This design was run with modified .lib files in place of the original ASAP7 PDK's. Gate delays, capacitances and power were changed (see the excerpt below), so these are not the results of the original ASAP7. The PDK's .lef, .gds and wire RC files are unchanged.

`src/rtl/alu_hw_driver.sv`:
```
// ALU stimulus driver: accepts transactions from a valid/ready stream and
// drives them onto the ALU input handshake after a per-transaction idle delay.
module alu_hw_driver #(
    parameter int DATA_WIDTH  = 8,
    parameter int DELAY_WIDTH = 8,
    parameter int CNT_WIDTH   = 32
) (
    input  logic                   CLK,
    input  logic                   RST,
    input  logic                   TX_VLD,
    output logic                   TX_RDY,
    input  logic [1:0]             TX_OP,
    input  logic [1:0]             TX_MOVI,
    input  logic [DATA_WIDTH-1:0]  TX_REG_A,
    input  logic [DATA_WIDTH-1:0]  TX_REG_B,
    input  logic [DATA_WIDTH-1:0]  TX_MEM,
    input  logic [DATA_WIDTH-1:0]  TX_IMM,
    input  logic [DELAY_WIDTH-1:0] TX_DELAY,
    output logic                   ACT,
    output logic [1:0]             OP,
    output logic [1:0]             MOVI,
    output logic [DATA_WIDTH-1:0]  REG_A,
    output logic [DATA_WIDTH-1:0]  REG_B,
    output logic [DATA_WIDTH-1:0]  MEM,
    output logic [DATA_WIDTH-1:0]  IMM,
    input  logic                   ALU_RDY,
    output logic                   BUSY,
    output logic [CNT_WIDTH-1:0]   TRANS_CNT
);

    typedef enum logic [1:0] {
        IDLE       = 2'd0,
        WAIT_DELAY = 2'd1,
        DRIVE      = 2'd2
    } state_t;

    state_t                 state, state_nx;
    logic [DELAY_WIDTH-1:0] dly, dly_nx;
    logic [CNT_WIDTH-1:0]   cnt_nx;
    logic [1:0]             op_nx, movi_nx;
    logic [DATA_WIDTH-1:0]  reg_a_nx, reg_b_nx, mem_nx, imm_nx;
    logic                   accept, xfer;

    assign ACT  = (state == DRIVE);
    assign BUSY = (state != IDLE);

    always_comb begin
        state_nx = state;
        dly_nx   = dly;
        cnt_nx   = TRANS_CNT;
        op_nx    = OP;
        movi_nx  = MOVI;
        reg_a_nx = REG_A;
        reg_b_nx = REG_B;
        mem_nx   = MEM;
        imm_nx   = IMM;
        TX_RDY   = 1'b0;
        xfer     = ACT && ALU_RDY;

        // In DRIVE a new transaction may ride on the transfer cycle
        unique case (state)
            IDLE:    TX_RDY = RST;
            DRIVE:   TX_RDY = RST && ALU_RDY;
            default: TX_RDY = 1'b0;
        endcase
        accept = TX_VLD && TX_RDY;

        if (xfer) begin
            cnt_nx   = TRANS_CNT + CNT_WIDTH'(1);
            state_nx = IDLE;
        end

        if (state == WAIT_DELAY) begin
            dly_nx = dly - DELAY_WIDTH'(1);
            if (dly == DELAY_WIDTH'(1))
                state_nx = DRIVE;
        end

        if (accept) begin
            op_nx    = TX_OP;
            movi_nx  = TX_MOVI;
            reg_a_nx = TX_REG_A;
            reg_b_nx = TX_REG_B;
            mem_nx   = TX_MEM;
            imm_nx   = TX_IMM;
            dly_nx   = TX_DELAY;
            state_nx = (TX_DELAY == '0) ? DRIVE : WAIT_DELAY;
        end
    end

    always_ff @(posedge CLK) begin
        if (!RST) begin
            state     <= IDLE;
            dly       <= '0;
            TRANS_CNT <= '0;
            OP        <= '0;
            MOVI      <= '0;
            REG_A     <= '0;
            REG_B     <= '0;
            MEM       <= '0;
            IMM       <= '0;
        end else begin
            state     <= state_nx;
            dly       <= dly_nx;
            TRANS_CNT <= cnt_nx;
            OP        <= op_nx;
            MOVI      <= movi_nx;
            REG_A     <= reg_a_nx;
            REG_B     <= reg_b_nx;
            MEM       <= mem_nx;
            IMM       <= imm_nx;
        end
    end

endmodule

```
`config.mk`:
```
export PLATFORM = asap7
export DESIGN_NAME = alu_hw_driver
export DESIGN_NICKNAME = d
export VERILOG_FILES = /design/src/rtl/alu_hw_driver.sv
export SDC_FILE = /design/constraint.sdc
export NUM_CORES = 1
export LEC_CHECK = 0
export BC_NLDM_LIB_FILES = /design/modified/asap7sc7p5t_AO_RVT_FF_nldm_211120.lib /design/modified/asap7sc7p5t_INVBUF_RVT_FF_nldm_220122.lib /design/modified/asap7sc7p5t_OA_RVT_FF_nldm_211120.lib /design/modified/asap7sc7p5t_SIMPLE_RVT_FF_nldm_211120.lib /design/modified/asap7sc7p5t_SEQ_RVT_FF_nldm_220123.lib
export BUFFER_PORTS_ARGS = -buffer_cell BUFx3_ASAP7_75t_R
export CORE_AREA = 3 3 12.7 12.9
export CORNER = BC
export DETAILED_ROUTE_END_ITERATION = 10
export DIE_AREA = 0 0 15.7 15.9
export MAX_ROUTING_LAYER = M5
export PLACE_DENSITY = 0.85
export SLEW_MARGIN = 40
export SYNTH_ARGS = -nofsm -noshare
export SYNTH_HDL_FRONTEND = slang
export SYNTH_SLANG_ARGS = --single-unit
```
`constraint.sdc`:
```
# times in ps, capacitances in fF
create_clock -name CLK -period 460 [get_ports CLK]
set_input_delay 92 -clock CLK [delete_from_list [all_inputs] [get_ports CLK]]
set_output_delay 92 -clock CLK [all_outputs]
set_load 5 [all_outputs]
```
`asap7_excerpts/config.mk`:
```
# Some lines of asap7/config.mk
# The design's config.mk overrides what is set with ?=.
export DONT_USE_CELLS          = *x1p*_ASAP7* *xp*_ASAP7*
export DONT_USE_CELLS          += SDF* ICG*
export IO_PLACER_H             ?= M4
export IO_PLACER_V             ?= M5
export MIN_ROUTING_LAYER       ?= M2
export MIN_CLK_ROUTING_LAYER   ?= M4
export MAX_ROUTING_LAYER       ?= M7
```
`asap7_excerpts/tech.lef`:
```
# Some lines of asap7/lef/asap7_tech_1x_201209.lef
LAYER M1
  TYPE ROUTING ;
  DIRECTION VERTICAL ;
  PITCH 0.036 ;
  WIDTH 0.018 ;
END M1
LAYER M2
  TYPE ROUTING ;
  DIRECTION HORIZONTAL ;
  WIDTH 0.018 ;
  PITCH 0.045 0.036 ;
END M2
LAYER M3
  TYPE ROUTING ;
  DIRECTION VERTICAL ;
  PITCH 0.036 ;
  WIDTH 0.018 ;
END M3
LAYER M4
  TYPE ROUTING ;
  DIRECTION HORIZONTAL ;
  PITCH 0.048 ;
  WIDTH 0.024 ;
END M4
LAYER M5
  TYPE ROUTING ;
  DIRECTION VERTICAL ;
  PITCH 0.048 ;
  WIDTH 0.024 ;
END M5
LAYER M6
  TYPE ROUTING ;
  DIRECTION HORIZONTAL ;
  PITCH 0.064 ;
  WIDTH 0.032 ;
END M6
LAYER M7
  TYPE ROUTING ;
  DIRECTION VERTICAL ;
  PITCH 0.064 ;
  WIDTH 0.032 ;
  TYPE ROUTING ;
  DIRECTION VERTICAL ;
END M7
# Some lines of asap7/lef/asap7sc7p5t_28_R_1x_220121a.lef
SITE asap7sc7p5t
  CLASS CORE ;
  SIZE 0.054 BY 0.270 ;
END asap7sc7p5t
```
`asap7_excerpts/setRC.tcl`:
```
# Some lines of asap7/setRC.tcl
# kohm/um and fF/um, for estimates until the routed wires are extracted.
set_layer_rc -layer M2 -resistance 4.62311E-02 -capacitance 1.84542E-01
set_layer_rc -layer M3 -resistance 3.63251E-02 -capacitance 1.53955E-01
set_layer_rc -layer M4 -resistance 2.03083E-02 -capacitance 1.89434E-01
set_layer_rc -layer M5 -resistance 1.93005E-02 -capacitance 1.71593E-01
set_layer_rc -layer M6 -resistance 1.18619E-02 -capacitance 1.76146E-01
set_layer_rc -layer M7 -resistance 1.25311E-02 -capacitance 1.47030E-01
set_wire_rc -signal -resistance 3.23151E-02 -capacitance 1.73323E-01
set_wire_rc -clock -resistance 5.13971E-02 -capacitance 1.44549E-01
```
`asap7_excerpts/modified/cells.lib`:
```
/* modified .lib (not the original values) */
/* An excerpt, not the whole library; the values are the modified ones that the flow read. Cells:
   for some kinds of gate, the type with the most total area after synthesis of the first run. It
   also covers part of the worst setup path after synthesis of the first run. Some of that path's
   arcs have their delay table, with only the index points near the path's slews and loads. Where
   several tables fit an arc's edges, the slowest sets its delay; tables that set no delay on this
   path are left out. The other tables are samples, cut to their first index points. Units and
   nominal conditions, the same in each file, are given once. Everything else is left out. */
/* /design/modified/asap7sc7p5t_AO_RVT_FF_nldm_211120.lib (modified) */
library (asap7sc7p5t_AO_RVT_FF_nldm_211120) {
  delay_model : table_lookup;
  capacitive_load_unit (1,ff);
  leakage_power_unit : "1pW";
  time_unit : "1ps";
  voltage_unit : "1V";
  input_threshold_pct_fall : 50;
  input_threshold_pct_rise : 50;
  nom_voltage : 0.77;
  output_threshold_pct_fall : 50;
  output_threshold_pct_rise : 50;
  slew_lower_threshold_pct_fall : 10;
  slew_lower_threshold_pct_rise : 10;
  slew_upper_threshold_pct_fall : 90;
  slew_upper_threshold_pct_rise : 90;
  lu_table_template (delay_template_7x7_x1) {
    variable_1 : input_net_transition;
    variable_2 : total_output_net_capacitance;
  }
  power_lut_template (power_template_7x7_x1) {
    variable_1 : input_transition_time;
    variable_2 : total_output_net_capacitance;
  }
  cell (AO21x1_ASAP7_75t_R) {
    area : 0.08748;
    leakage_power () {
      value : 200.937;
    }
    pin (Y) {
      direction : output;
      function : "(A1 * A2) + (B)";
      timing () {
        related_pin : "B";
        timing_sense : positive_unate;
        timing_type : combinational;
        when : "(!A1 * A2)";
        cell_rise (delay_template_7x7_x1) {
          index_1 ("10, 20");
          index_2 ("0.72, 1.44");
          values ( \
            "10.8853, 12.8233", \
            "12.837, 14.8152" \
          );
        }
      }
      internal_power () {
        related_pin : "B";
        when : "(!A1 * !A2)";
        rise_power (power_template_7x7_x1) {
          index_1 ("5, 10, 20");
          index_2 ("0.72, 1.44");
          values ( \
            "0.103387, 0.108251", \
            "0.0984231, 0.102425", \
            "0.0955164, 0.0991443" \
          );
        }
      }
    }
    pin (A1) {
      direction : input;
      capacitance : 0.508407;
    }
    pin (A2) {
      direction : input;
      capacitance : 0.520022;
    }
    pin (B) {
      direction : input;
      capacitance : 0.52026;
    }
  }
}
/* /design/modified/asap7sc7p5t_INVBUF_RVT_FF_nldm_220122.lib (modified) */
library (asap7sc7p5t_INVBUF_RVT_FF_nldm_211120) {
  lu_table_template (delay_template_7x7_x1) {
    variable_1 : input_net_transition;
    variable_2 : total_output_net_capacitance;
  }
  cell (BUFx2_ASAP7_75t_R) {
    area : 0.0729;
    leakage_power () {
      value : 196.572;
    }
    pin (Y) {
      direction : output;
      function : "A";
      timing () {
        related_pin : "A";
        timing_sense : positive_unate;
        timing_type : combinational;
        cell_rise (delay_template_7x7_x1) {
          index_1 ("20, 40");
          index_2 ("5.76, 11.52");
          values ( \
            "27.4873, 36.5636", \
            "31.9301, 41.093" \
          );
        }
      }
    }
    pin (A) {
      direction : input;
      capacitance : 0.55396;
    }
  }
  cell (INVx1_ASAP7_75t_R) {
    area : 0.04374;
    leakage_power () {
      value : 60.6661;
    }
    pin (Y) {
      direction : output;
      function : "!A";
      timing () {
        related_pin : "A";
        timing_sense : negative_unate;
        timing_type : combinational;
        cell_rise (delay_template_7x7_x1) {
          index_1 ("5, 10, 20");
          index_2 ("0.72, 1.44");
          values ( \
            "3.96401, 5.47127", \
            "5.09206, 6.75476", \
            "6.68848, 8.89704" \
          );
        }
      }
    }
    pin (A) {
      direction : input;
      capacitance : 0.676879;
    }
  }
}
/* /design/modified/asap7sc7p5t_OA_RVT_FF_nldm_211120.lib (modified) */
library (asap7sc7p5t_OA_RVT_FF_nldm_211120) {
  lu_table_template (delay_template_7x7_x1) {
    variable_1 : input_net_transition;
    variable_2 : total_output_net_capacitance;
  }
  cell (OA211x2_ASAP7_75t_R) {
    area : 0.11664;
    pin (Y) {
      direction : output;
      function : "(A1 * B * C) + (A2 * B * C)";
      timing () {
        related_pin : "B";
        timing_sense : positive_unate;
        timing_type : combinational;
        when : "(A1 * A2 * C)";
        cell_fall (delay_template_7x7_x1) {
          index_1 ("10, 20");
          index_2 ("1.44, 2.88");
          values ( \
            "22.5382, 24.925", \
            "25.1342, 27.5244" \
          );
        }
      }
    }
    pin (A1) {
      direction : input;
      capacitance : 0.487049;
    }
    pin (A2) {
      direction : input;
      capacitance : 0.513377;
    }
    pin (B) {
      direction : input;
      capacitance : 0.393315;
    }
    pin (C) {
      direction : input;
      capacitance : 0.402535;
    }
  }
  cell (OAI21x1_ASAP7_75t_R) {
    area : 0.11664;
    leakage_power () {
      value : 102.564;
    }
    pin (Y) {
      direction : output;
      function : "(!A1 * !A2) + (!B)";
    }
    pin (A1) {
      direction : input;
      capacitance : 1.11529;
    }
    pin (A2) {
      direction : input;
      capacitance : 0.971028;
    }
    pin (B) {
      direction : input;
      capacitance : 1.241;
    }
  }
}
/* /design/modified/asap7sc7p5t_SIMPLE_RVT_FF_nldm_211120.lib (modified) */
library (asap7sc7p5t_SIMPLE_RVT_FF_nldm_250407) {
  lu_table_template (delay_template_7x7) {
    variable_1 : input_net_transition;
    variable_2 : total_output_net_capacitance;
  }
  power_lut_template (power_template_7x7) {
    variable_1 : input_transition_time;
    variable_2 : total_output_net_capacitance;
  }
  cell (AND3x1_ASAP7_75t_R) {
    area : 0.08748;
    cell_leakage_power : 112.199;
    leakage_power () {
      value : 112.199;
    }
    pin (Y) {
      direction : output;
      function : "(A * B * C)";
      timing () {
        related_pin : "B";
        timing_sense : positive_unate;
        timing_type : combinational;
        cell_rise (delay_template_7x7) {
          index_1 ("20, 40");
          index_2 ("0.72, 1.44");
          values ( \
            "23.8867, 27.0727", \
            "27.181, 30.4529" \
          );
        }
      }
      internal_power () {
        related_pin : "C";
        rise_power (power_template_7x7) {
          index_1 ("5, 10");
          index_2 ("0.72, 1.44");
          values ( \
            "0.235381, 0.241773", \
            "0.228441, 0.234764" \
          );
        }
      }
    }
    pin (A) {
      direction : input;
      capacitance : 0.653322;
    }
    pin (B) {
      direction : input;
      capacitance : 0.612447;
    }
    pin (C) {
      direction : input;
      capacitance : 0.645417;
    }
  }
  cell (NAND2x1_ASAP7_75t_R) {
    area : 0.08748;
    cell_leakage_power : 102.232;
    leakage_power () {
      value : 102.232;
    }
    pin (Y) {
      direction : output;
      function : "(!A) + (!B)";
      timing () {
        related_pin : "B";
        timing_sense : negative_unate;
        timing_type : combinational;
        cell_rise (delay_template_7x7) {
          index_1 ("10, 20, 40");
          index_2 ("2.88, 5.76, 11.52");
          values ( \
            "14.4458, 22.4947, 38.3296", \
            "17.9554, 26.0191, 41.9115", \
            "23.7109, 33.162, 49.143" \
          );
        }
      }
    }
    pin (A) {
      direction : input;
      capacitance : 0.949502;
    }
    pin (B) {
      direction : input;
      capacitance : 0.950884;
    }
  }
  cell (NOR2x1_ASAP7_75t_R) {
    area : 0.08748;
    cell_leakage_power : 82.5712;
    leakage_power () {
      value : 82.5712;
    }
    pin (Y) {
      direction : output;
      function : "(!A * !B)";
      timing () {
        related_pin : "A";
        timing_sense : negative_unate;
        timing_type : combinational;
        cell_rise (delay_template_7x7) {
          index_1 ("5, 10, 20");
          index_2 ("0.72, 1.44, 2.88");
          values ( \
            "7.82545, 10.0042, 14.2655", \
            "9.23107, 11.4793, 15.762", \
            "11.042, 13.7225, 18.4812" \
          );
        }
      }
    }
    pin (A) {
      direction : input;
      capacitance : 0.762608;
    }
    pin (B) {
      direction : input;
      capacitance : 0.772933;
    }
  }
  cell (OR4x1_ASAP7_75t_R) {
    area : 0.10206;
    cell_leakage_power : 77.1678;
    leakage_power () {
      value : 77.1678;
    }
    pin (Y) {
      direction : output;
      function : "(A) + (B) + (C) + (D)";
      timing () {
        related_pin : "A";
        timing_sense : positive_unate;
        timing_type : combinational;
        cell_rise (delay_template_7x7) {
          index_1 ("5, 10");
          index_2 ("0.72, 1.44, 2.88");
          values ( \
            "11.5795, 13.9703, 18.4542", \
            "13.234, 15.6277, 20.1247" \
          );
        }
      }
    }
    pin (A) {
      direction : input;
      capacitance : 0.545252;
    }
    pin (B) {
      direction : input;
      capacitance : 0.509325;
    }
    pin (C) {
      direction : input;
      capacitance : 0.508237;
    }
    pin (D) {
      direction : input;
      capacitance : 0.523268;
    }
  }
  cell (XNOR2x2_ASAP7_75t_R) {
    area : 0.16038;
    cell_leakage_power : 196.044;
    leakage_power () {
      value : 196.044;
    }
    pin (Y) {
      direction : output;
      function : "(A * B) + (!A * !B)";
      timing () {
        related_pin : "A";
        timing_sense : non_unate;
        timing_type : combinational;
        cell_rise (delay_template_7x7) {
          index_1 ("5, 10, 20");
          index_2 ("1.44, 2.88, 5.76");
          values ( \
            "17.625, 19.5523, 23.0125", \
            "18.6071, 20.539, 23.9957", \
            "20.326, 22.2554, 25.721" \
          );
        }
      }
    }
    pin (A) {
      direction : input;
      capacitance : 1.09306;
    }
    pin (B) {
      direction : input;
      capacitance : 1.02448;
    }
  }
}
/* /design/modified/asap7sc7p5t_SEQ_RVT_FF_nldm_220123.lib (modified) */
library (asap7sc7p5t_SEQ_RVT_FF_nldm_220123) {
  lu_table_template (delay_template_7x7) {
    variable_1 : input_net_transition;
    variable_2 : total_output_net_capacitance;
  }
  power_lut_template (passive_power_template_7x1) {
    variable_1 : input_transition_time;
  }
  cell (DFFHQNx1_ASAP7_75t_R) {
    area : 0.2916;
    leakage_power () {
      value : 176.317;
    }
    pin (QN) {
      direction : output;
      function : "IQN";
      timing () {
        related_pin : "CLK";
        timing_sense : non_unate;
        timing_type : rising_edge;
        cell_rise (delay_template_7x7) {
          index_1 ("5, 10");
          index_2 ("0.72, 1.44");
          values ( \
            "33.7549, 37.0862", \
            "35.3278, 38.6193" \
          );
        }
      }
    }
    pin (CLK) {
      direction : input;
      capacitance : 0.438488;
      internal_power () {
        when : "(!D * !QN)";
        fall_power (passive_power_template_7x1) {
          index_1 ("5, 10");
          values ( \
            "0.430663, 0.427187" \
          );
        }
      }
    }
    pin (D) {
      direction : input;
      capacitance : 0.521934;
    }
    ff (IQN,IQNN) {
      clocked_on : "CLK";
      next_state : "!D";
    }
  }
}
```
Results with the modified .lib:
Yosys cells after proc, flatten, opt, wreduce, memory -nomap -nowiden
Index checks and enable logic that the tools add are counted.
{ "op_classes": {"n_addsub": 2, "n_eq_ne": 3, "muxes": 8, "n_reduce_logical": 7} }
{ "ops": {"columns": ["cell", "n"], "rows": [
  ["32-bit by 1-bit adder with 32-bit output (second input constant)", 1],
  ["8-bit two-way mux", 2],
  ["2-bit two-way mux", 5],
  ["8-bit by 1-bit equality test with 1-bit output (second input constant)", 1],
  ["8-bit logical NOT", 1],
  ["8-bit by 1-bit subtractor with 8-bit output (second input constant)", 1],
  ["2-bit nonzero test", 2],
  ["1-bit logical AND", 3],
  ["2-bit by 1-bit equality test with 1-bit output (second input constant)", 1],
  ["2-bit equality test (second input constant)", 1],
  ["2-bit logical NOT", 1],
  ["1-bit one-hot mux with 2 select lines", 1]
]} }
{ "word_totals": {"regBits": 78, "inputBits": 48, "output_inout_bits": 71, "word_cells": 29} }

Logic depth before layout (Yosys ltp)
Gate-level depths: netlist of the first run.
{ "logic_depth": {"ltp_word": 6, "mapped_depth": 7, "depth_no_buf": 5} }

Least setup slack after synthesis of the first run
Ideal clock, no wire load.
{ "synth_path": {"path_type": "input to register", "start": "input port RST", "end": "register dly[6]", "setup_time_ps": 15.0, "arrival_time_ps": 249.8, "required_time_ps": 445.0, "path_slack_ps": 195.1, "cell_stages": 7, "n_path_buf": 3, "cell_sequence": "BUFx2 OA211x2 BUFx2 NAND2x1 BUFx2 AND3x1 AO21x1"} }
{ "synth_via": {"elab_chain_cells": 4, "elab_cells_between_ends": 5, "cone_classes": "2 x mux; 3 x reduce/logical"} }
{ "synth_rtl": {"columns": ["element", "line_no", "text"], "rows": [
  ["start, declared", "9", "input logic RST,"],
  ["1-bit logical AND", "63", "DRIVE: TX_RDY = RST && ALU_RDY;"],
  ["1-bit one-hot mux with 2 select lines (*)", "61", "unique case (state)"],
  ["named net TX_RDY", "11", "output logic TX_RDY,"],
  ["1-bit logical AND (*)", "66", "accept = TX_VLD && TX_RDY;"],
  ["8-bit two-way mux / 2-bit nonzero test (equally long branches)", null, null],
  ["end signal, assigned", "104", "dly <= dly_nx;"],
  ["end, declared", "38", "logic [DELAY_WIDTH-1:0] dly, dly_nx;"]
]} }
The timed path passes the listed nets; every way through them passes the cells marked *.
A chain may end at the register's enable or synchronous reset.

Worst setup path after layout of the first run
{ "layout_path": {"start": "register state[1]", "end": "register TRANS_CNT[18]"} }
{ "layout_via": {"elab_chain_cells": 2} }
{ "layout_rtl": {"columns": ["element", "line_no", "text"], "rows": [
  ["start, declared", "37", "state_t state, state_nx;"],
  ["start signal, assigned", "103", "state <= state_nx;"],
  ["2-bit equality test", "44", "assign ACT = (state == DRIVE);"],
  ["1-bit logical AND", "58", "xfer = ACT && ALU_RDY;"],
  ["end signal, assigned", "105", "TRANS_CNT <= cnt_nx;"],
  ["end, declared", "28", "output logic [CNT_WIDTH-1:0] TRANS_CNT"]
]} }
No other way between the ends.

The excerpt's cells in the synthesized netlist of the first run
{ "synth_cell_usage": {"columns": ["cell", "n", "area_um2"], "rows": [
  ["DFFHQNx1", 78, 22.745],
  ["AND3x1", 60, 5.249],
  ["AO21x1", 48, 4.199],
  ["INVx1", 71, 3.106],
  ["XNOR2x2", 17, 2.726],
  ["OR4x1", 17, 1.735],
  ["BUFx2", 20, 1.458],
  ["OAI21x1", 7, 0.816],
  ["NAND2x1", 9, 0.787],
  ["OA211x2", 5, 0.583],
  ["NOR2x1", 3, 0.262],
  ["other types (17)", 81, 8.136],
  ["total", 416, 51.803]
]} }

Cell delays on the worst setup path before layout of the first run
Ideal clock, no wire load.
{ "synth_path_start": {"path_type": "input to register", "input_arrival_ps": 92.0} }
{ "synth_path_arcs": {"columns": ["cell", "arc", "edge_in_out", "input_transition_ps", "load_fF", "arc_delay_ps"], "rows": [
  ["BUFx2", "A to Y", "fall to fall", 0.0, 5.39, 20.3],
  ["OA211x2", "B to Y", "fall to fall", 19.2, 0.55, 23.4],
  ["BUFx2", "A to Y", "fall to fall", 7.6, 8.43, 27.5],
  ["NAND2x1", "B to Y", "fall to rise", 27.7, 3.51, 22.1],
  ["BUFx2", "A to Y", "rise to rise", 28.4, 6.36, 30.3],
  ["AND3x1", "B to Y", "rise to rise", 25.9, 0.51, 23.9],
  ["AO21x1", "B to Y", "rise to rise", 10.1, 0.52, 10.4]
]} }
{ "synth_capture": {"arrival_time_ps": 249.8, "required_time_ps": 445.0, "path_slack_ps": 195.1} }

Results with the modified .lib:
==> results of run 1 <==
==> cell families (layout without fill, tap and decap cells) <==
kind of cell | count (synthesis) | in the layout | share of synthesized area (%)
compound gates | 71 | 71 | 13.4
xor+xnor | 18 | 18 | 5.60
buf+inv | 96 | 206 | 9.65
flops | 78 | 78 | 43.9
simple gates | 153 | 153 | 27.4
==> per-layer routing <==
layer / up-vias / GRT usage [%] / share of wire, %
M2: 2001 / 11.6 / 34
M5: 0 / 4.04 / 11
M1: 1602 / - / -
M7: - / - / 0
M6: 0 / - / 0
M4: 106 / 2.84 / 11
M3: 262 / 11.3 / 44
==> power by group through the flow <==
stage | Sequential, W | Combinational [W] | Clock, W
after floorplan | 0.000172 | 0.0000600 | 0
after global placement | 0.000172 | 0.0000872 | 0
after detailed placement | 0.000172 | 0.0000879 | 0
after CTS | 0.000167 | 0.0000884 | 0.000110
after global routing | 0.000167 | 0.0000920 | 0.000117
final | 0.000167 | 0.0000873 | 0.000109
==> synth_stat cells, types with 9 or more instances <==
cell	n	area, sq um
XNOR2x2	17	2.73
NAND2x1	9	0.787
OR4x1	17	1.74
AO21x1	48	4.20
OR3x1	16	1.40
INVx1	71	3.11
AND2x2	22	1.92
OR5x1	11	1.28
AND3x1	60	5.25
BUFx2	20	1.46
DFFHQNx1	78	22.7
==> critical path, cell delays in order, from the launching register on <==
cell and delay (ps):
DFFHQNx1 66, OR5x1 82, OR5x1 69, XNOR2x2 24
AND2x2 17
==> cell type report <==
cell class | count | area (sq um) | area share, %
clock inverters | 4 | 0.262 | 0.413
repair buffers | 120 | 10.5 | 16.5
flip-flops and latches | 78 | 22.7 | 35.8
multi-input cells | 242 | 24.1 | 37.8
clock buffers | 10 | 0.831 | 1.31
inverters | 72 | 3.16 | 4.97
well taps | 70 | 2.04 | 3.21
==> worst paths after layout <==
path                                              endpoint  slack, ps  cells past startpoint
worst min-delay path                 REG_A[6]$_SDFFE_PN0P_         47                      2
worst max-delay path            TRANS_CNT[18]$_SDFFE_PN0P_        189                      4
worst max register to register  TRANS_CNT[18]$_SDFFE_PN0P_        189                      4
worst min register to register         dly[4]$_SDFFE_PN0P_         47                      2
==> sequential cells by signal (all words and copies together), names as in the netlist <==
signal	flops
OP	2
REG_A	8
state	2
IMM	8
dly	8
MOVI	2
TRANS_CNT	32
REG_B	8
MEM	8
==> through the flow <==
step / utilization (%) / cell area (sq um) / setup slack [ps] / total power (W) / hold slack, ps
finish: 69.6 / 63.6 / 189 / 0.000363 / 46.7
global route: 69.6 / 63.6 / 181 / 0.000377 / 42.6
CTS: 69.6 / 63.6 / 189 / 0.000365 / 45.8
detailed placement: 68.4 / 62.5 / 147 / 0.000260 / 45.7
global placement: 68.4 / 62.5 / 148 / 0.000260 / 45.4
floorplan: - / 51.8 / 195 / 0.000232 / 43.6
==> reports/metrics.yaml, run 1 <==
status: "completed"
critPathLaunch: "state[1]$_SDFF_PN0_"
io_buffer_count: 118
p_seq_share_pct: 45.9
io_pins: 119
hold_violations: 0
dp_cells: 582
core-area_sq_um: 91.3
grt_max_degree: 82
dr_wl_m3_um: 567
synthesis.nets: 464
synthFlopType: "DFFHQNx1"
h-tree-depth: 3
avgViaCountPerCell: 6.66
combPwrFrac_pct: 24.0
dieArea_sq_um: 250
cts_root_buffer: "BUFx2"
numCtsBuffers: 9
wire_per_inst_um: 2.15
ctsLongestPathBuffers: 2
cts_tree: "built"
internal_power_w: 0.000230
drive_gt1_share_pct: 37.1
initial_core_util_pct: 56.7
final_common_cell: "BUFx3"
fmax_mhz: 3690
ant_nets: 0
path_clk_slew_ps: 31
required_ps: 504
yosysUniqueCellTypes: 28
rsz0062_at_grt: "false"
cts_resized: 0
finalNonFillerCells: 596
drc: 0
power_leakage_nw: 70.2
cts_setup_buffers: 0
worst_ep_arrival_time_ps: 315
synthCells: 416
track_usage_pct: 7.86
fin_crit_sh_pct: 58.9
path_class: "reg2reg"
p_clk_share_pct: 30.1
grt_pass1_vias: 3699
max_cap_violations: 0
globalplace.congestion: 0.625
ys_ff_latch: 78
dpl.hpwl_um: 1020
area_growth_syn_to_layout_pct: 22.8
gr-total-overflow: 0
firstDrtPassIters: 4
final_nets: 571
worstReg2RegStart: "state[1]$_SDFF_PN0_"
holdBufCountCts: 0
setup_viol: 0
grt_pass1_wl_um: 1920
start_kind: "flop"
fin_skew_ps: 5.83
peakVddDrop_mv: 1.81
hp-class: "in2reg"
clk_latency_ps: 54
netSwitchingPower_w: 0.000133
critPathCaptureType: "flop"
vias: 3971
m4_length_um: 144
swShare_pct: 36.6
rows: 35
finalCriticalPeriod_ps: 271
wirelength_um: 1280
antenna_cells: 0
hp-start: "TX_REG_A[6]"
ys_seq_area_share_pct: 43.9
die_w_um: 15.7
final-max-slew-violation-count: 0
synthArstFlopShare_pct: 0
tns_ps: 0
synth_area_per_cell_sq_um: 0.125
layout_common_cells: "BUFx3 (120), DFFHQNx1 (78), INVx1 (71)"
path_max_fanout: 18
drt-m2-wl_um: 433
die-height_um: 15.9
slew_headroom_pct: 41.2
ys_warn_count: 1
fillers: 505
cts_sinks: 78
synth_area_sq_um: 51.8
power_density_mw_per_mm2: 5710
drt_iter0_drc: 83
worstMarginPinSlew_ps: 188
(Power assumes the default switching activity.)
==> run 2: changes to the inputs <==
Settings changed: CORE_AREA 3 3 12.7 12.9 to 3 3 13.5 13.7, DIE_AREA 0 0 15.7 15.9 to 0 0 16.5 16.7, PLACE_DENSITY 0.85 to 0.78.
Clock period 460 ps to 230 ps, I/O delays scaled along.
Results with the modified .lib:
==> reports/metrics.yaml, run 2 (synthesized netlist as in run 1, its figures left out) <==
ant_nets: 0
path_class: "reg2reg"
m4_length_um: 123
slew_headroom_pct: 53.0
rsz0062_at_grt: "false"
grt_pass1_vias: 3977
layout_common_cells: "BUFx3 (140), DFFHQNx1 (78), INVx1 (71)"
fin_crit_sh_pct: 99.4
finalCriticalPeriod_ps: 229
hold_depth: 3
drt_iter0_drc: 74
rows: 38
die-height_um: 16.7
globalplace.congestion: 0.582
cts_tree: "built"
firstDrtPassIters: 4
drive_gt1_share_pct: 43.6
setup_viol: 0
cp_common_cell: "OR5x1"
cts_root_buffer: "BUFx2"
fmax_mhz: 4370
dp_cells: 610
initial_core_util_pct: 48.2
numCtsBuffers: 9
avgViaCountPerCell: 6.43
critPathCaptureType: "flop"
tns_ps: 0
grt_pass1_wl_um: 2050
cts_sinks: 78
peakVddDrop_mv: 4.86
cp_cell_sequence: "OR5x1 > OR5x1 > OR4x2 > XNOR2x2 > AND2x4"
area_growth_syn_to_layout_pct: 32.8
track_usage_pct: 7.58
vias: 4266
clk_latency_ps: 53
final_common_cell: "BUFx3"
io_buffer_count: 118
finalNonFillerCells: 663
hp-class: "in2reg"
power_density_mw_per_mm2: 11100
required_ps: 275
core-area_sq_um: 107
post-place-ws_ps: -4.74
worstMarginPinSlew_ps: 150
io_pins: 119
critPathMaxStageDelay_ps: 56
dieArea_sq_um: 276
dr_wl_m3_um: 671
hold_violations: 0
power_leakage_nw: 81.7
final_util_pct: 64.0
largest_register_ffs: 32
drt-m2-wl_um: 446
final-max-slew-violation-count: 0
final_nets: 631
fillers: 558
antenna_cells: 0
ctsLongestPathBuffers: 2
fin_skew_ps: 4.54
worst-path-buf-inv: 0
max_cap_violations: 0
path_clk_slew_ps: 29
path_max_fanout: 8
status: "completed"
wirelength_um: 1380
reg2reg_depth: 5
top_register: "TRANS_CNT"
start_kind: "flop"
cpMaxStageDelayCell: "OR5x1"
drc: 0
gr-total-overflow: 0
die_w_um: 16.5
cp_num_cells: 5
wire_per_inst_um: 2.08
top_layer: "M5"
crit_family: "simple AND/OR/NAND/NOR gates"
grt_max_degree: 82
setup_slack_ps: 1.37
worst_ep_arrival_time_ps: 274
h-tree-depth: 3
dpl.hpwl_um: 1080
## run 2: cell count changes in the layout (fill, tap and decap cells not counted)
cell / previous run / this run
BUFx6f: 0 / 2
BUFx8: 1 / 2
BUFx2: 9 / 47
INVx2: 3 / 2
BUFx3: 120 / 140
BUFx4f: 0 / 1
## run 2: worst reg2reg max path: stages, from the launching register on
cell,delay [ps]
DFFHQNx1,45
OR5x1,56
OR5x1,47
OR4x2,39
XNOR2x2,19
AND2x4,15
## run 2: path summary, 6_finish.rpt
check             slack (ps)                          to                      start
hold / removal            15         dly[1]$_SDFFE_PN0P_                TX_DELAY[1]
setup / recovery           1  TRANS_CNT[23]$_SDFFE_PN0P_  TRANS_CNT[8]$_SDFFE_PN0P_
setup reg to reg           1  TRANS_CNT[23]$_SDFFE_PN0P_  TRANS_CNT[8]$_SDFFE_PN0P_
hold reg to reg           46         dly[7]$_SDFFE_PN0P_        dly[7]$_SDFFE_PN0P_
## run 2: stage by stage
stage	power, W	hold WS, ps	area, sq um
detailed placement	0.000525	45.6	64.7
global route	0.000794	10.1	68.8
floorplan	0.000463	43.6	51.8
finish	0.000765	15.2	68.8
global placement	0.000523	44.8	64.7
CTS	0.000762	0.0166	67.2
## run 2: power breakdown
part	switching [W]	total, W	internal (W)
clock network	0.000157	0.000239	0.0000829
registers	0.0000111	0.000332	0.000321
logic	0.000105	0.000194	0.0000885
total	0.000273	0.000765	0.000492
## run 2: area by class of cell
type	count	area, sq um	share of cell area [%]
multi-input cells	242	24.1	35.0
inverters	72	3.16	4.60
flip-flops and latches	78	22.7	33.1
clock buffers	12	1.08	1.57
well taps	76	2.22	3.22
clock inverters	3	0.204	0.297
repair buffers	180	15.4	22.3
## run 2: metal layers
metal | GRT usage, % | vias up
M1 | - | 1723
M2 | 10.5 | 2195
M3 | 11.2 | 247
M4 | 2.27 | 101
M5 | 4.74 | 0
M6 | - | 0
M7 | - | -
## run 2: what timing repair did
item                                    in CTS  in global routing
gates resized for setup                      0                  1
hold endpoints to repair                    17                 20
hold buffers                                17                 20
setup buffers                                0                  1
endpoints found under the setup margin       0                  1
==> run 3: changes to the inputs <==
Clock period 230 ps to 200 ps, I/O delays scaled along.
Results with the modified .lib:
==> reports/metrics.yaml, run 3 (synthesized netlist as in run 1, its figures left out) <==
hp-class: "in2reg"
path_clk_slew_ps: 33
io_buffer_count: 118
power_leakage_nw: 105
finalNonFillerCells: 713
vias: 4558
initial_core_util_pct: 48.2
rsz0062_at_grt: "true"
cp_common_cell: "OR5x1"
layout_common_cells: "BUFx3 (165), DFFHQNx1 (77), INVx1 (68)"
slew_headroom_pct: 78.5
status: "finished with violations"
max_cap_violations: 0
power_density_mw_per_mm2: 11800
final-max-slew-violation-count: 0
wire_per_inst_um: 2.11
drt-m2-wl_um: 474
grt_pass1_wl_um: 2180
multi_input_area_sq_um: 24.5
dieArea_sq_um: 276
crit_family: "simple AND/OR/NAND/NOR gates"
wirelength_um: 1510
core-area_sq_um: 107
setup_slack_ps: -11.8
io_pins: 119
path_class: "reg2reg"
m4_length_um: 154
start_kind: "flop"
grt_pass1_vias: 4300
top_register: "TRANS_CNT"
fillers: 535
worst_ep_arrival_time_ps: 258
hold_violations: 0
cts_sinks: 78
clk_latency_ps: 54
fin_skew_ps: 4.14
die_w_um: 16.5
final_common_cell: "BUFx3"
firstDrtPassIters: 4
drt_iter0_drc: 79
cts_tree: "built"
finalPower_w: 0.000893
required_ps: 247
track_usage_pct: 8.00
critPathCaptureType: "flop"
violations: "setup timing"
cp_cell_sequence: "OR5x1 > OR5x1 > OR4x2 > XNOR2x2 > AND2x4"
globalplace.congestion: 0.586
ant_nets: 0
gr-total-overflow: 0
peakVddDrop_mv: 5.96
cts_root_buffer: "BUFx2"
drc: 0
ff_latch_area_sq_um: 22.8
h-tree-depth: 3
die-height_um: 16.7
numCtsBuffers: 9
fin_crit_sh_pct: 106
final_util_pct: 70.3
grt_max_degree: 57
worst-path-buf-inv: 0
setup_viol: 56
critPathMaxStageDelay_ps: 54
cpMaxStageDelayCell: "OR5x1"
drive_gt1_share_pct: 49.5
finalCriticalPeriod_ps: 212
dp_cells: 629
fmax_mhz: 4720
final_nets: 680
avgViaCountPerCell: 6.39
antenna_cells: 0
largest_register_ffs: 32
dr_wl_m3_um: 764
area_growth_syn_to_layout_pct: 45.8
rows: 38
dpl.hpwl_um: 1100
ctsLongestPathBuffers: 2
path_max_fanout: 7
worstMarginPinSlew_ps: 68.7
-- run 3: cell count changes in the layout (fill, tap and decap cells not counted), moves of 2 or more --
cell     previous run  this run
BUFx3             140       165
BUFx6f              2        22
AND2x2             22        16
AND2x4              2         8
BUFx12f             0         5
INVx1              71        68
INVx3               2         5
BUFx8               2         0
INVx2               2         4
OR4x1              17        15
OR4x2               2         4
-- run 3: cell type report --
class | count | share of cell area (%)
Timing Repair Buffer | 229 | 28.7
Clock inverter | 6 | 0.560
Sequential cell | 78 | 30.1
Multi-Input combinational cell | 242 | 32.5
Tap cell | 76 | 2.93
Clock buffer | 10 | 0.965
Inverter | 72 | 4.28
-- run 3: stage by stage --
step	hold slack, ps	setup TNS (ps)	instance area, sq um	setup slack, ps
6_report	8.03	-289	75.5	-11.8
5_1_grt	4.29	-610	75.5	-18.4
4_1_cts	6.78	-80.9	72.2	-12.4
3_5_place_dp	45.0	-388	66.8	-28.4
3_3_place_gp	44.9	-363	66.8	-26.7
2_1_floorplan	42.3	-161	52.0	-23.5
-- run 3: final timing paths --
check	from	endpoint	slack [ps]	cells after the start
hold / removal	TX_REG_A[5]	REG_A[5]$_SDFFE_PN0P_	8	3
setup / recovery	TRANS_CNT[10]$_SDFFE_PN0P_	TRANS_CNT[23]$_SDFFE_PN0P_	-12	5
setup reg to reg	TRANS_CNT[10]$_SDFFE_PN0P_	TRANS_CNT[23]$_SDFFE_PN0P_	-12	5
hold reg to reg	dly[7]$_SDFFE_PN0P_	dly[7]$_SDFFE_PN0P_	48	2
-- run 3: tightest hold or removal path, stage by stage --
cell and delay, ps:
BUFx2 12, BUFx3 13, AO21x1 12
-- run 3: repair_timing --
action	4_1_cts	5_1_grt
gates resized for setup	11	38
endpoints found under the hold margin	37	0
pin swaps	16	46
gates cloned	0	6
setup buffers	16	11
hold buffers	37	0
setup endpoints to repair	22	67
-- run 3: where the power goes --
| part | switching (W) | total, W | internal (W) |
|---|---|---|---|
| registers | 0.0000133 | 0.000383 | 0.000369 |
| clock network | 0.000194 | 0.000257 | 0.0000637 |
| logic | 0.000131 | 0.000253 | 0.000122 |
| total | 0.000338 | 0.000893 | 0.000555 |
-- run 3: metal layers --
layer | GRT usage [%] | vias up | part of all wire (%)
M1 | - | 1822 | -
M2 | 10.8 | 2323 | 31
M3 | 13.3 | 311 | 51
M4 | 2.50 | 102 | 10
M5 | 3.26 | 0 | 7.6
M6 | - | 0 | 0
M7 | - | - | 0
